===== src/rtl/main_ctrl_pkg.sv =====
// Shared encodings for the multicycle RISC-V main controller: states, opcodes,
// datapath select codes and the decoded control bundle.
package main_ctrl_pkg;

  localparam logic [3:0] S_FETCH    = 4'd0;
  localparam logic [3:0] S_DECODE   = 4'd1;
  localparam logic [3:0] S_MEMADR   = 4'd2;
  localparam logic [3:0] S_MEMREAD  = 4'd3;
  localparam logic [3:0] S_MEMWB    = 4'd4;
  localparam logic [3:0] S_MEMWRITE = 4'd5;
  localparam logic [3:0] S_EXECR    = 4'd6;
  localparam logic [3:0] S_EXECI    = 4'd7;
  localparam logic [3:0] S_ALUWB    = 4'd8;
  localparam logic [3:0] S_JAL      = 4'd9;
  localparam logic [3:0] S_BEQ      = 4'd10;
  localparam logic [3:0] S_EXECL    = 4'd11;

  localparam logic [6:0] OP_LOAD  = 7'b0000011;
  localparam logic [6:0] OP_STORE = 7'b0100011;
  localparam logic [6:0] OP_RTYPE = 7'b0110011;
  localparam logic [6:0] OP_ITYPE = 7'b0010011;
  localparam logic [6:0] OP_JAL   = 7'b1101111;
  localparam logic [6:0] OP_BEQ   = 7'b1100011;
  localparam logic [6:0] OP_LUI   = 7'b0110111;
  localparam logic [6:0] OP_AUIPC = 7'b0010111;

  localparam logic [1:0] SRCA_PC    = 2'b00;
  localparam logic [1:0] SRCA_OLDPC = 2'b01;
  localparam logic [1:0] SRCA_RS1   = 2'b10;
  localparam logic [1:0] SRCA_ZERO  = 2'b11;

  localparam logic [1:0] SRCB_RS2  = 2'b00;
  localparam logic [1:0] SRCB_IMM  = 2'b01;
  localparam logic [1:0] SRCB_FOUR = 2'b10;

  localparam logic [1:0] RES_ALUOUT = 2'b00;
  localparam logic [1:0] RES_DATA   = 2'b01;
  localparam logic [1:0] RES_ALURES = 2'b10;

  localparam logic ADR_PC  = 1'b0;
  localparam logic ADR_RES = 1'b1;

  localparam logic [1:0] ALUOP_ADD   = 2'b00;
  localparam logic [1:0] ALUOP_SUB   = 2'b01;
  localparam logic [1:0] ALUOP_FUNCT = 2'b10;

  typedef struct packed {
    logic       pc_update;
    logic       branch;
    logic       ir_write;
    logic       reg_write;
    logic       mem_write;
    logic       adr_src;
    logic [1:0] alu_src_a;
    logic [1:0] alu_src_b;
    logic [1:0] result_src;
    logic [1:0] alu_op;
  } ctrl_t;

endpackage


===== src/rtl/main_ctrl_outdec.sv =====
// Combinational state-to-control decoder (Moore outputs).
// EXECL decode exists only when MAIN_CTRL_FSM_UPPER_IMM_EN is defined.
module main_ctrl_outdec
  import main_ctrl_pkg::*;
#(
  parameter int STATE_W = 4
) (
  input  logic [STATE_W-1:0] state,
  output ctrl_t              ctrl
);

  always_comb begin
    ctrl = '0;
    case (state)
      STATE_W'(S_FETCH): begin
        ctrl.adr_src    = ADR_PC;
        ctrl.ir_write   = 1'b1;
        ctrl.alu_src_a  = SRCA_PC;
        ctrl.alu_src_b  = SRCB_FOUR;
        ctrl.alu_op     = ALUOP_ADD;
        ctrl.result_src = RES_ALURES;
        ctrl.pc_update  = 1'b1;
      end
      STATE_W'(S_DECODE): begin
        ctrl.alu_src_a = SRCA_OLDPC;
        ctrl.alu_src_b = SRCB_IMM;
        ctrl.alu_op    = ALUOP_ADD;
      end
      STATE_W'(S_MEMADR): begin
        ctrl.alu_src_a = SRCA_RS1;
        ctrl.alu_src_b = SRCB_IMM;
        ctrl.alu_op    = ALUOP_ADD;
      end
      STATE_W'(S_MEMREAD): begin
        ctrl.result_src = RES_ALUOUT;
        ctrl.adr_src    = ADR_RES;
      end
      STATE_W'(S_MEMWB): begin
        ctrl.result_src = RES_DATA;
        ctrl.reg_write  = 1'b1;
      end
      STATE_W'(S_MEMWRITE): begin
        ctrl.result_src = RES_ALUOUT;
        ctrl.adr_src    = ADR_RES;
        ctrl.mem_write  = 1'b1;
      end
      STATE_W'(S_EXECR): begin
        ctrl.alu_src_a = SRCA_RS1;
        ctrl.alu_src_b = SRCB_RS2;
        ctrl.alu_op    = ALUOP_FUNCT;
      end
      STATE_W'(S_EXECI): begin
        ctrl.alu_src_a = SRCA_RS1;
        ctrl.alu_src_b = SRCB_IMM;
        ctrl.alu_op    = ALUOP_FUNCT;
      end
      STATE_W'(S_ALUWB): begin
        ctrl.result_src = RES_ALUOUT;
        ctrl.reg_write  = 1'b1;
      end
      STATE_W'(S_JAL): begin
        ctrl.alu_src_a  = SRCA_OLDPC;
        ctrl.alu_src_b  = SRCB_FOUR;
        ctrl.alu_op     = ALUOP_ADD;
        ctrl.result_src = RES_ALUOUT;
        ctrl.pc_update  = 1'b1;
      end
      STATE_W'(S_BEQ): begin
        ctrl.alu_src_a  = SRCA_RS1;
        ctrl.alu_src_b  = SRCB_RS2;
        ctrl.alu_op     = ALUOP_SUB;
        ctrl.result_src = RES_ALUOUT;
        ctrl.branch     = 1'b1;
      end
`ifdef MAIN_CTRL_FSM_UPPER_IMM_EN
      STATE_W'(S_EXECL): begin
        ctrl.alu_src_a = SRCA_ZERO;
        ctrl.alu_src_b = SRCB_IMM;
        ctrl.alu_op    = ALUOP_ADD;
      end
`endif
      default: ctrl = '0;
    endcase
  end

endmodule


===== src/rtl/main_ctrl_fsm.sv =====
// Multicycle RISC-V main control FSM: state register, next-state logic,
// illegal-opcode pulse and reset gating. lui/auipc need MAIN_CTRL_FSM_UPPER_IMM_EN.
module main_ctrl_fsm
  import main_ctrl_pkg::*;
#(
  parameter int STATE_W = 4
) (
  input  logic       clk,
  input  logic       reset,
  input  logic [6:0] op,
  output logic       pc_update,
  output logic       branch,
  output logic       ir_write,
  output logic       reg_write,
  output logic       mem_write,
  output logic       adr_src,
  output logic [1:0] alu_src_a,
  output logic [1:0] alu_src_b,
  output logic [1:0] result_src,
  output logic [1:0] alu_op,
  output logic       illegal_op
);

  localparam logic [STATE_W-1:0] FETCH    = STATE_W'(S_FETCH);
  localparam logic [STATE_W-1:0] DECODE   = STATE_W'(S_DECODE);
  localparam logic [STATE_W-1:0] MEMADR   = STATE_W'(S_MEMADR);
  localparam logic [STATE_W-1:0] MEMREAD  = STATE_W'(S_MEMREAD);
  localparam logic [STATE_W-1:0] MEMWB    = STATE_W'(S_MEMWB);
  localparam logic [STATE_W-1:0] MEMWRITE = STATE_W'(S_MEMWRITE);
  localparam logic [STATE_W-1:0] EXECR    = STATE_W'(S_EXECR);
  localparam logic [STATE_W-1:0] EXECI    = STATE_W'(S_EXECI);
  localparam logic [STATE_W-1:0] ALUWB    = STATE_W'(S_ALUWB);
  localparam logic [STATE_W-1:0] JAL      = STATE_W'(S_JAL);
  localparam logic [STATE_W-1:0] BEQ      = STATE_W'(S_BEQ);
  localparam logic [STATE_W-1:0] EXECL    = STATE_W'(S_EXECL);

  logic [STATE_W-1:0] state, state_nxt, dec_state;
  logic               ill_q, ill_nxt;
  ctrl_t              dec;

  always_ff @(posedge clk) begin
    if (reset) begin
      state <= FETCH;
      ill_q <= 1'b0;
    end else begin
      state <= state_nxt;
      ill_q <= ill_nxt;
    end
  end

  // Terminal states and unreachable encodings all fall back to FETCH.
  always_comb begin
    state_nxt = FETCH;
    ill_nxt   = 1'b0;
    case (state)
      FETCH: state_nxt = DECODE;
      DECODE: begin
        case (op)
          OP_LOAD, OP_STORE: state_nxt = MEMADR;
          OP_RTYPE:          state_nxt = EXECR;
          OP_ITYPE:          state_nxt = EXECI;
          OP_JAL:            state_nxt = JAL;
          OP_BEQ:            state_nxt = BEQ;
`ifdef MAIN_CTRL_FSM_UPPER_IMM_EN
          OP_LUI:            state_nxt = EXECL;
          OP_AUIPC:          state_nxt = ALUWB;  // ALUOut already holds OldPC+imm
`endif
          default:           ill_nxt   = 1'b1;
        endcase
      end
      MEMADR:       state_nxt = (op == OP_LOAD) ? MEMREAD : MEMWRITE;
      MEMREAD:      state_nxt = MEMWB;
      EXECR, EXECI: state_nxt = ALUWB;
      JAL:          state_nxt = ALUWB;
`ifdef MAIN_CTRL_FSM_UPPER_IMM_EN
      EXECL:        state_nxt = ALUWB;
`endif
      default:      state_nxt = FETCH;
    endcase
  end

  // During reset the selects show FETCH values and every write enable is held low.
  assign dec_state = reset ? FETCH : state;

  main_ctrl_outdec #(.STATE_W(STATE_W)) u_outdec (
    .state (dec_state),
    .ctrl  (dec)
  );

  assign pc_update  = dec.pc_update & ~reset;
  assign branch     = dec.branch    & ~reset;
  assign ir_write   = dec.ir_write  & ~reset;
  assign reg_write  = dec.reg_write & ~reset;
  assign mem_write  = dec.mem_write & ~reset;
  assign adr_src    = dec.adr_src;
  assign alu_src_a  = dec.alu_src_a;
  assign alu_src_b  = dec.alu_src_b;
  assign result_src = dec.result_src;
  assign alu_op     = dec.alu_op;
  assign illegal_op = ill_q;

endmodule


===== config.mk =====
export PLATFORM = ihp-sg13g2
export DESIGN_NAME = main_ctrl_fsm
export DESIGN_NICKNAME = d
export VERILOG_FILES = /design/src/rtl/main_ctrl_pkg.sv /design/src/rtl/main_ctrl_outdec.sv /design/src/rtl/main_ctrl_fsm.sv
export SDC_FILE = /design/constraint.sdc
export NUM_CORES = 1
export LEC_CHECK = 0
export BUFFER_PORTS_ARGS = -buffer_cell sg13g2_buf_2
export CORE_AREA = 18 18 81 84
export CTS_CLUSTER_SIZE = 6
export DETAILED_ROUTE_END_ITERATION = 10
export DIE_AREA = 0 0 99 102
export PLACE_DENSITY_LB_ADDON = 0.05
export SLEW_MARGIN = 20
export SYNTH_ARGS = -nofsm -noshare
export SYNTH_HDL_FRONTEND = slang
export SYNTH_HIERARCHICAL = 1
export SYNTH_SLANG_ARGS = --single-unit

===== constraint.sdc =====
create_clock -name clk -period 0.9 [get_ports clk]
set_clock_uncertainty 0.1 [all_clocks]
set_input_delay 0 -clock clk [delete_from_list [all_inputs] [get_ports clk]]
set_output_delay 0 -clock clk [all_outputs]
set_load 0.02 [all_outputs]

==> flow_summary.rst, run 1 <==
.. list-table::
   :header-rows: 1

   * - Metric
     - Value
   * - Result of the run
     - finished with violations
   * - Violations in the final reports
     - setup timing
   * - Largest area contributor in the synthesized netlist
     - sg13g2_dfrbpq_1
   * - H-tree Lvls
     - 1
   * - Count of synthesis-stage warnings from yosys
     - 4
   * - Std cell rows
     - 17
   * - Overall power
     - 0.6057 mW
   * - Synth Area per Inst
     - 12.43 sq um
   * - Post-placement cell area
     - 1259 sq um
   * - Antenna Violating Nets Remaining
     - 0
   * - Hold-critical path depth
     - 4
   * - Syn-to-layout area delta
     - 81.07%
   * - Minimum setup slack after placement
     - -6.508 ps
   * - Buffer cell driving the clock tree root
     - sg13g2_buf_2
   * - Max-cap violation count
     - 0
   * - Diodes inserted
     - 0
   * - End of the worst hold path
     - illegal_op$_SDFF_PP0_
   * - Non-filler cells, final
     - 130
   * - WP data arrival
     - 940 ps
   * - Startpoint of the worst register-to-register path
     - state[1]$_SDFF_PP0_
   * - Vias in the first global route
     - 649
   * - Fillers
     - 266
   * - Clock transition at path regs
     - 40 ps
   * - Synthesis-stage register bit count
     - 5
   * - Die Span Y
     - 102 um
   * - Count of inserted tapcells
     - 0
   * - Type of the worst setup path
     - reg -> out
   * - Max frequency
     - 0.9591 GHz
   * - Sequential fraction of the synthesis area
     - 26.63%
   * - Avg Vias per Cell
     - 4.800
   * - Seq. cell area
     - 250.4 sq um
   * - I/O pin count
     - 24
   * - Remaining max-slew budget at the tightest pin
     - 93.09%
   * - Minimum setup slack in the final design
     - -142.6 ps
   * - Worst reg-to-reg setup slack
     - -10 ps
   * - Multi-input gate area
     - 702.2 sq um
   * - Main area contributors after synthesis
     - sg13g2_dfrbpq_1 27%, sg13g2_nor2b_1 11%, sg13g2_nor3_1 6.9%
   * - Post-route minimum period
     - 1043 ps
   * - Crit Reg-Reg Endpoint
     - state[1]$_SDFF_PP0_
   * - Worst-case clock buffer depth
     - 2
   * - Worst hold slack after final layout
     - 34.75 ps
   * - Post-Syn Instances
     - 74
   * - Worst Setup End Kind
     - primary output
   * - Critical path required time
     - 800 ps
   * - Origin of the worst min-delay path
     - reset
   * - Number of hold-slack violations in the final timing report
     - 0
   * - Count of unique library cells instantiated by Yosys
     - 26
   * - Clock sinks
     - 5
   * - Per-cell routed wire length
     - 19.73 um
   * - Number of cells on the worst reg-to-reg path
     - 5
   * - Quantity of I/O buffers inserted on ports
     - 23
   * - Pins over their fanout limit
     - 0
   * - Yosys top cell area share
     - 26.63%
   * - Critical path launch point type
     - flip-flop
   * - TritonCTS clock tree
     - done
   * - First DRT Iteration DRCs
     - 35
   * - Aggregate routed wire length
     - 2565 um
   * - First-pass GRT wire length
     - 3945 um
   * - PwrDens
     - 363.7 nW/um^2
   * - Setup repair after global routing missed its margin
     - yes
   * - Netlist area before placement
     - 919.9 sq um
   * - Post-detail-place hpwl
     - 1980 um
   * - Iteration count of the initial detailed-routing pass
     - 3
   * - Net count of the finished layout
     - 140
   * - DRC errors left
     - 0
   * - Maximum resistive drop on vdd
     - 3.008 mV
   * - Fraction of final layout cells sized beyond drive strength 1
     - 48.46%
   * - Final design utilization
     - 41.54%
   * - Initial Utilization
     - 22.94%
   * - Fraction of the cycle the final worst path needs
     - 115.8%
   * - Most repeated cell in the gate-level netlist after synthesis
     - sg13g2_nor2b_1
   * - Most frequent cells after synthesis
     - 11 x sg13g2_nor2b_1, 7 x sg13g2_nor2_1, 7 x sg13g2_nor3_1
   * - Worst-skew pair later-pin latency
     - 140 ps
   * - Number of buffers inserted during clock tree synthesis
     - 3
   * - Endpoints failing setup
     - 14
   * - Critical Path Fanout Max
     - 5
   * - Die outline width
     - 99 um
   * - Pin count of the biggest net entering global routing
     - 9
   * - Actual slew at the worst max-slew pin
     - 173.3 ps
   * - Total non-filler cell area in the finished layout
     - 1666 sq um
   * - Final Slew Violations
     - 0
   * - Number of antenna violations at the first check in global routing
     - 0
   * - Class of the most critical hold timing path
     - in -> reg
   * - Routed vias
     - 624
   * - Number of cells in the design after placement
     - 109
   * - Core footprint
     - 4010 sq um
   * - GRT overflow
     - 0
   * - Setup TNS
     - -1284 ps
   * - Most frequently used flop master after synthesis
     - sg13g2_dfrbpq_1
   * - Leakage power
     - 156.4 nW
   * - Total global-route track usage
     - 3.640%
   * - RePlAce Congestion
     - 0.4706
   * - Full die area
     - 10,100 sq um
how the worst max path moves through the flow:
stage / start / to / slack [ps] / depth (start not counted)
6_report: state[3]$_SDFF_PP0_ / pc_update / -140 / 5
5_1_grt: state[2]$_SDFF_PP0_ / ir_write / -240 / 5
4_1_cts: state[3]$_SDFF_PP0_ / pc_update / -140 / 5
3_5_place_dp: state[3]$_SDFF_PP0_ / pc_update / -7 / 5
3_3_place_gp: state[3]$_SDFF_PP0_ / pc_update / -1 / 5
2_1_floorplan: state[1]$_SDFF_PP0_ / branch / -90 / 6
metal layers:
layer   wire (um)  up-vias  GRT usage (%)
Metal5          0        -              0
Metal4          2        0              0
Metal3        935        2          4.311
Metal2       1626      267          10.95
Metal1          -      355              -
critical path, cell delays in order (launching register included):
cell and delay [ps]:
sg13g2_dfrbpq_2 180, sg13g2_nor2b_2 160, sg13g2_xor2_1 110, sg13g2_nor3_2 120, sg13g2_nor2b_2 140, sg13g2_buf_8 90
final cells by class:
cell class | instances | share of cell area [%]
inverter | 3 | 1.307
clock inverter | 1 | 0.3268
tie | 5 | 2.179
timing repair buffer | 53 | 37.36
clock buffer | 3 | 1.634
multi-input combinational | 60 | 42.16
sequential | 5 | 15.03
sequential cells by signal (all words and copies together) (netlist names):
name        cells
illegal_op      1
state           4
report_power, final:
group          internal (mW)  switching [mW]
Clock                 0.0687          0.0574
Sequential             0.309         0.00209
Combinational         0.0943          0.0739
cell usage in the layout, fill, tap and decap left out, types with 5 or more instances in the layout:
cell / n
sg13g2_buf_1: 17
sg13g2_buf_2: 24
sg13g2_buf_8: 9
sg13g2_dlygate4sd3_1: 5
sg13g2_nor2b_2: 8
sg13g2_nor3_2: 7
sg13g2_tiehi: 5
cells by family after synthesis:
logic type	after synthesis	share of synthesized area [%]
and+or+nand+nor	46	47.34
AOI/OAI and AO/OA	9	9.467
buffers and inverters	8	7.495
DFF	5	26.63
xor gates and xnor gates	4	6.312
muxes	1	1.972
other	1	0.7890
what timing repair did:
item / CTS / global route
gates cloned: 0 / 0
gates resized for setup: 14 / 15
setup endpoints to repair: 14 / 18
hold endpoints to repair: 3 / 1
pin swaps: 7 / 12
hold buffers: 4 / 1
setup buffers: 10 / 3
(Power assumes the default switching activity.)
==> inputs of run 2 (changes only) <==
ABC_AREA = 1   (was not set)
==> flow_summary.rst, run 2 <==
.. list-table::
   :header-rows: 1

   * - Metric
     - Value
   * - Actual slew at the worst max-slew pin
     - 201.4 ps
   * - Number of cells on the worst reg-to-reg path
     - 5
   * - Most repeated cell in the gate-level netlist after synthesis
     - sg13g2_nand2_1
   * - First DRT Iteration DRCs
     - 38
   * - Hold-critical path depth
     - 4
   * - First-pass GRT wire length
     - 3852 um
   * - CP dominant cell by count
     - sg13g2_nor2b_2
   * - Highest-delay cell along the critical path
     - sg13g2_dfrbpq_2
   * - Clock transition at path regs
     - 50 ps
   * - Synth Area per Inst
     - 10.95 sq um
   * - Diodes inserted
     - 0
   * - I/O pin count
     - 24
   * - Part of the total power dissipated in sequential elements
     - 52.6%
   * - Length of routed Metal3 wiring
     - 955 um
   * - Worst hold slack after final layout
     - -8.126 ps
   * - PwrDens
     - 355.1 nW/um^2
   * - Number of cells in the design after placement
     - 124
   * - H-tree Lvls
     - 1
   * - Startpoint of the worst register-to-register path
     - state[1]$_SDFF_PP0_
   * - Non-filler cells, final
     - 145
   * - Worst-skew pair later-pin latency
     - 150 ps
   * - Xor-xnor portion of the synthesized cell area
     - 0%
   * - Count of inserted tapcells
     - 0
   * - Largest register by flop count
     - state
   * - Fraction of the cycle the final worst path needs
     - 116.2%
   * - Pins over their fanout limit
     - 0
   * - DRC errors left
     - 0
   * - Count of unique library cells instantiated by Yosys
     - 21
   * - Fraction of final layout cells sized beyond drive strength 1
     - 60.69%
   * - Max frequency
     - 0.9559 GHz
   * - Total global-route track usage
     - 3.431%
   * - Worst-case clock buffer depth
     - 2
   * - Quantity of I/O buffers inserted on ports
     - 23
   * - Post-route minimum period
     - 1046 ps
   * - Largest area contributor in the synthesized netlist
     - sg13g2_dfrbpq_1
   * - Syn-to-layout area delta
     - 72.69%
   * - Routed vias
     - 688
   * - Synthesis-stage register bit count
     - 5
   * - End of the worst hold path
     - state[1]$_SDFF_PP0_
   * - Aggregate routed wire length
     - 2543 um
   * - Main combinational cell family by area after synthesis
     - simple AND/OR/NAND/NOR gates
   * - Max-cap violation count
     - 0
   * - Number of antenna violations at the first check in global routing
     - 0
   * - GRT overflow
     - 0
   * - Largest register FFs
     - 4
   * - Wire length on Metal2
     - 1542 um
   * - Crit Reg-Reg Endpoint
     - state[2]$_SDFF_PP0_
   * - Family with the most delay on the worst path
     - simple AND/OR/NAND/NOR gates
   * - Post-detail-place hpwl
     - 1955 um
   * - Pin count of the biggest net entering global routing
     - 9
   * - Critical path launch point type
     - flip-flop
   * - Psw
     - 0.1388 mW
   * - Per-cell routed wire length
     - 17.54 um
   * - Mux contribution to synthesized area
     - 0%
   * - Number of buffers inserted during clock tree synthesis
     - 3
   * - Number of hold-slack violations in the final timing report
     - 1
   * - Netlist area before placement
     - 963.4 sq um
   * - Antenna Violating Nets Remaining
     - 0
   * - Avg Vias per Cell
     - 4.745
   * - Net count of the finished layout
     - 155
   * - Internal Dissipation
     - 0.4518 mW
   * - Combinational cell fraction of total power
     - 25.5%
   * - Buffers and inverters on the worst path
     - 2
   * - Vias in the first global route
     - 665
   * - Count of synthesis-stage warnings from yosys
     - 4
   * - Most common cell after layout, fill and taps aside
     - sg13g2_buf_2
   * - Cells along the critical path
     - nor2b_2 > nand2_2 > buf_4 > nor2_2 > nor2b_2 > buf_2
   * - Most frequently used flop master after synthesis
     - sg13g2_dfrbpq_1
   * - Std cell rows
     - 17
   * - WP data arrival
     - 950 ps
   * - Type of the worst setup path
     - reg -> out
   * - Violations in the final reports
     - hold timing, setup timing
   * - Sequential fraction of the synthesis area
     - 25.42%
   * - Core footprint
     - 4010 sq um
   * - Class of the most critical hold timing path
     - in -> reg
   * - Die Span Y
     - 102 um
   * - Leakage power
     - 154.7 nW
   * - Final Slew Violations
     - 0
   * - Clock network fraction of design power
     - 21.9%
   * - RePlAce Congestion
     - 0.4706
   * - Origin of the worst min-delay path
     - op[5]
   * - Post-Syn Instances
     - 88
   * - Main area contributors after synthesis
     - sg13g2_dfrbpq_1 25%, sg13g2_nand2_1 9.8%, sg13g2_nor2_1 8.3%
   * - Worst reg-to-reg setup slack
     - 10 ps
   * - Critical path required time
     - 800 ps
   * - Die outline width
     - 99 um
   * - Critical Path Fanout Max
     - 4
   * - Worst Setup End Kind
     - primary output
   * - Overall power
     - 0.5907 mW
   * - Metal4 wirelength from detailed routing
     - 45 um
   * - Total non-filler cell area in the finished layout
     - 1664 sq um
   * - Minimum setup slack after placement
     - -40.90 ps
   * - Full die area
     - 10,100 sq um
   * - Setup repair after global routing missed its margin
     - yes
   * - Highest cell delay on the worst timing path
     - 190 ps
   * - Proportion of total power due to net switching
     - 23.49%
   * - Fraction of the mapped netlist area in compound gates
     - 9.605%
   * - Simple-Gate Fraction of Synth Area
     - 51.22%
   * - Initial Utilization
     - 24.03%
   * - Yosys top cell area share
     - 25.42%
   * - Commonest cells after routing, fill and taps aside
     - 29 x sg13g2_buf_2, 18 x sg13g2_buf_1, 11 x sg13g2_nor2_2, 11 x sg13g2_nand2_2
   * - Result of the run
     - finished with violations
   * - Iteration count of the initial detailed-routing pass
     - 3
   * - Post-placement cell area
     - 1306 sq um
   * - Most frequent cells after synthesis
     - 13 x sg13g2_nand2_1, 11 x sg13g2_nor2_1, 9 x sg13g2_inv_1, 8 x sg13g2_nand3_1
   * - Minimum setup slack in the final design
     - -146.2 ps
   * - Buffer cell driving the clock tree root
     - sg13g2_buf_2
   * - Maximum resistive drop on vdd
     - 2.081 mV
   * - Remaining max-slew budget at the tightest pin
     - 91.97%
   * - Fillers
     - 277
   * - Endpoints failing setup
     - 14
   * - TritonCTS clock tree
     - done
   * - Clock sinks
     - 5
[run 2: changes by cell type after synthesis, moves of 5 or more]
cell	previous run	this run
sg13g2_nor2b_1	11	6
sg13g2_nor3_1	7	2
sg13g2_nand2_1	5	13
sg13g2_inv_1	3	9
sg13g2_nand3_1	0	8
sg13g2_nand2_2	0	6
[run 2: metal layers]
metal | track usage [%] | share of wire, % | up-vias
Metal1 | - | - | 384
Metal2 | 9.873 | 61 | 296
Metal3 | 4.422 | 38 | 8
Metal4 | 0 | 1.8 | 0
Metal5 | 0 | 0 | -
[run 2: repair_timing]
| item | 4_1_cts | 5_1_grt |
|---|---|---|
| gates resized for setup | 20 | 14 |
| hold buffers | 1 | 0 |
| setup buffers | 10 | 8 |
| hold endpoints to repair | 1 | 0 |
| endpoints found under the setup margin | 14 | 18 |
| pin swaps | 10 | 15 |
[run 2: worst register-to-register path: cells and delay by family, from the launching register on]
family,cells,stage delay (ps)
buf+inv,2,160
compound gates,2,260
simple gates,1,40
flops,1,200
[run 2: power by group through the flow]
stage / clock network (mW) / logic, mW / registers, mW
final: 0.129 / 0.151 / 0.311
after global routing: 0.144 / 0.164 / 0.310
after CTS: 0.133 / 0.135 / 0.310
after detailed placement: 0 / 0.112 / 0.314
after global placement: 0 / 0.113 / 0.314
after floorplan: 0 / 0.0636 / 0.316
[run 2: through the flow]
step	setup TNS [ps]	util, %
2_1_floorplan	-41.87	-
3_3_place_gp	-21.87	32.58
3_5_place_dp	-43.75	32.58
4_1_cts	-1141	38.05
5_1_grt	-2371	41.49
6_report	-1409	41.49
[run 2: layout make-up]
| type | instances | area [sq um] | share of cell area, % |
|---|---|---|---|
| clock buffers | 3 | 27.22 | 1.636 |
| clock inverters | 1 | 5.443 | 0.3272 |
| inverters | 14 | 112.5 | 6.761 |
| multi-input cells | 64 | 669.5 | 40.24 |
| flip-flops and latches | 5 | 250.4 | 15.05 |
| tie cells | 5 | 36.29 | 2.181 |
| repair buffers | 53 | 562.5 | 33.81 |
[run 2: kinds of logic (layout without fill, tap and decap cells)]
kind of cell	after synthesis	count (layout)
simple gates	55	55
compound gates	9	9
flops	5	5
other cells	1	5
buf+inv	18	71
[run 2: worst max-delay path by stage]
stage	slack (ps)	to	depth (start not counted)	from
final	-150	mem_write	6	state[2]$_SDFF_PP0_
after global routing	-200	mem_write	6	state[2]$_SDFF_PP0_
after CTS	-120	pc_update	6	state[2]$_SDFF_PP0_
after detailed placement	-40	pc_update	8	state[0]$_SDFF_PP0_
after global placement	-20	pc_update	8	state[0]$_SDFF_PP0_
after floorplan	-20	branch	6	state[1]$_SDFF_PP0_
==> inputs of run 3 (changes only) <==
RECOVER_POWER = 25   (was not set)
==> flow_summary.rst, run 3 (synthesis gave the netlist of run 2 again) <==
.. list-table::
   :header-rows: 1

   * - Metric
     - Value
   * - Critical Path Fanout Max
     - 4
   * - Total global-route track usage
     - 3.431%
   * - Routed vias
     - 686
   * - Actual slew at the worst max-slew pin
     - 201.4 ps
   * - Die outline width
     - 99 um
   * - Most common cell after layout, fill and taps aside
     - sg13g2_buf_2
   * - Setup TNS
     - -1409 ps
   * - Seq. cell area
     - 250.4 sq um
   * - Largest register by flop count
     - state
   * - Proportion of total power due to net switching
     - 23.44%
   * - Syn-to-layout area delta
     - 72.50%
   * - Avg Vias per Cell
     - 4.731
   * - Worst-case clock buffer depth
     - 2
   * - Multi-input gate area
     - 669.5 sq um
   * - Top Metal Used
     - Metal4
   * - Worst Setup End Kind
     - primary output
   * - Number of antenna violations at the first check in global routing
     - 0
   * - First-pass GRT wire length
     - 3852 um
   * - Result of the run
     - finished with violations
   * - Critical path launch point type
     - flip-flop
   * - Clock transition at path regs
     - 50 ps
   * - TritonCTS clock tree
     - done
   * - Number of cells in the design after placement
     - 124
   * - Non-filler cells, final
     - 145
   * - Post-route minimum period
     - 1046 ps
   * - Wire length on Metal2
     - 1541 um
   * - Length of routed Metal3 wiring
     - 954 um
   * - Psw
     - 0.1382 mW
   * - Clock network fraction of design power
     - 21.9%
   * - Die Span Y
     - 102 um
   * - Aggregate routed wire length
     - 2540 um
   * - I/O pin count
     - 24
   * - Fraction of the cycle the final worst path needs
     - 116.2%
   * - Maximum resistive drop on vdd
     - 2.101 mV
   * - Worst hold slack after final layout
     - -8.126 ps
   * - Internal Dissipation
     - 0.4513 mW
   * - Quantity of I/O buffers inserted on ports
     - 23
   * - Std cell rows
     - 17
   * - Diodes inserted
     - 0
   * - Post-detail-place hpwl
     - 1955 um
   * - DRC errors left
     - 0
   * - Fraction of final layout cells sized beyond drive strength 1
     - 60.00%
   * - Class of the most critical hold timing path
     - in -> reg
   * - Endpoints failing setup
     - 14
   * - Final Slew Violations
     - 0
   * - Post-placement cell area
     - 1306 sq um
   * - Max-cap violation count
     - 0
   * - Combinational cell fraction of total power
     - 25.5%
   * - Pin count of the biggest net entering global routing
     - 9
   * - PwrDens
     - 354.8 nW/um^2
   * - Full die area
     - 10,100 sq um
   * - Number of buffers inserted during clock tree synthesis
     - 3
   * - Remaining max-slew budget at the tightest pin
     - 91.97%
   * - Total non-filler cell area in the finished layout
     - 1662 sq um
   * - Per-cell routed wire length
     - 17.52 um
   * - Iteration count of the initial detailed-routing pass
     - 3
   * - Metal4 wirelength from detailed routing
     - 45 um
   * - Minimum setup slack after placement
     - -40.90 ps
   * - Max frequency
     - 0.9559 GHz
   * - Commonest cells after routing, fill and taps aside
     - 28 x sg13g2_buf_2, 19 x sg13g2_buf_1, 11 x sg13g2_nor2_2, 11 x sg13g2_nand2_2
   * - Vias in the first global route
     - 665
   * - Count of inserted tapcells
     - 0
   * - GRT overflow
     - 0
   * - Net count of the finished layout
     - 155
   * - Part of the total power dissipated in sequential elements
     - 52.7%
   * - Largest register FFs
     - 4
   * - Initial Utilization
     - 24.03%
   * - WP data arrival
     - 950 ps
   * - Type of the worst setup path
     - reg -> out
   * - RePlAce Congestion
     - 0.4706
   * - Leakage power
     - 154.7 nW
   * - Minimum setup slack in the final design
     - -146.2 ps
   * - First DRT Iteration DRCs
     - 38
   * - Antenna Violating Nets Remaining
     - 0
   * - Critical path required time
     - 800 ps
   * - Worst-skew pair later-pin latency
     - 150 ps
   * - Pins over their fanout limit
     - 0
   * - Violations in the final reports
     - hold timing, setup timing
   * - H-tree Lvls
     - 1
   * - Setup repair after global routing missed its margin
     - yes
   * - Overall power
     - 0.5897 mW
   * - Number of hold-slack violations in the final timing report
     - 1
   * - Buffer cell driving the clock tree root
     - sg13g2_buf_2
   * - Fillers
     - 278
   * - Core footprint
     - 4010 sq um
   * - Clock sinks
     - 5
## run 3: cell count changes in the layout (fill, tap and decap cells not counted)
cell and change:
sg13g2_buf_2 -1, sg13g2_buf_1 +1
## run 3: power by group through the flow
stage               registers [mW]  logic [mW]  clock network, mW
floorplan                    0.316      0.0636                  0
global placement             0.314       0.113                  0
detailed placement           0.314       0.112                  0
CTS                          0.310       0.135              0.133
global route                 0.310       0.163              0.144
finish                       0.311       0.150              0.129
## run 3: final cells by class
class	count	area share, %
Clock buffer	3	1.638
Multi-Input combinational cell	64	40.28
Tie cell	5	2.183
Inverter	14	6.769
Timing Repair Buffer	53	33.73
Clock inverter	1	0.3275
Sequential cell	5	15.07
## run 3: what timing repair did
item	CTS	global route
hold buffers	1	0
setup buffers	10	8
cloned	0	0
resized for setup	20	14
endpoints found under the setup margin	14	18
pin swaps	10	15
hold endpoints to repair	1	0
## run 3: worst max-delay path, cell delays in order (launching register included)
cell	delay (ps)
sg13g2_dfrbpq_2	190
sg13g2_nor2b_2	160
sg13g2_nand2_2	100
sg13g2_buf_4	100
sg13g2_nor2_2	40
sg13g2_nor2b_2	90
sg13g2_buf_2	100
## run 3: worst paths after layout
path                       startpoint  cells after the start  slack, ps                   to
hold reg to reg   state[0]$_SDFF_PP0_                      2        290  state[0]$_SDFF_PP0_
hold / removal                  op[5]                      4         -8  state[1]$_SDFF_PP0_
setup / recovery  state[2]$_SDFF_PP0_                      6       -150            mem_write
setup reg to reg  state[1]$_SDFF_PP0_                      5         10  state[2]$_SDFF_PP0_
## run 3: metrics by stage
stage,util [%],hold WS (ps)
after CTS,38.05,2.967
final,41.45,-8.126
after global routing,41.45,3.140
after detailed placement,32.58,138.0
after floorplan,-,18.28
after global placement,32.58,132.1
## run 3: metal layers
metal	GRT usage, %	up-vias
Metal1	-	384
Metal2	9.873	294
Metal3	4.422	8
Metal4	0	0
Metal5	0	-
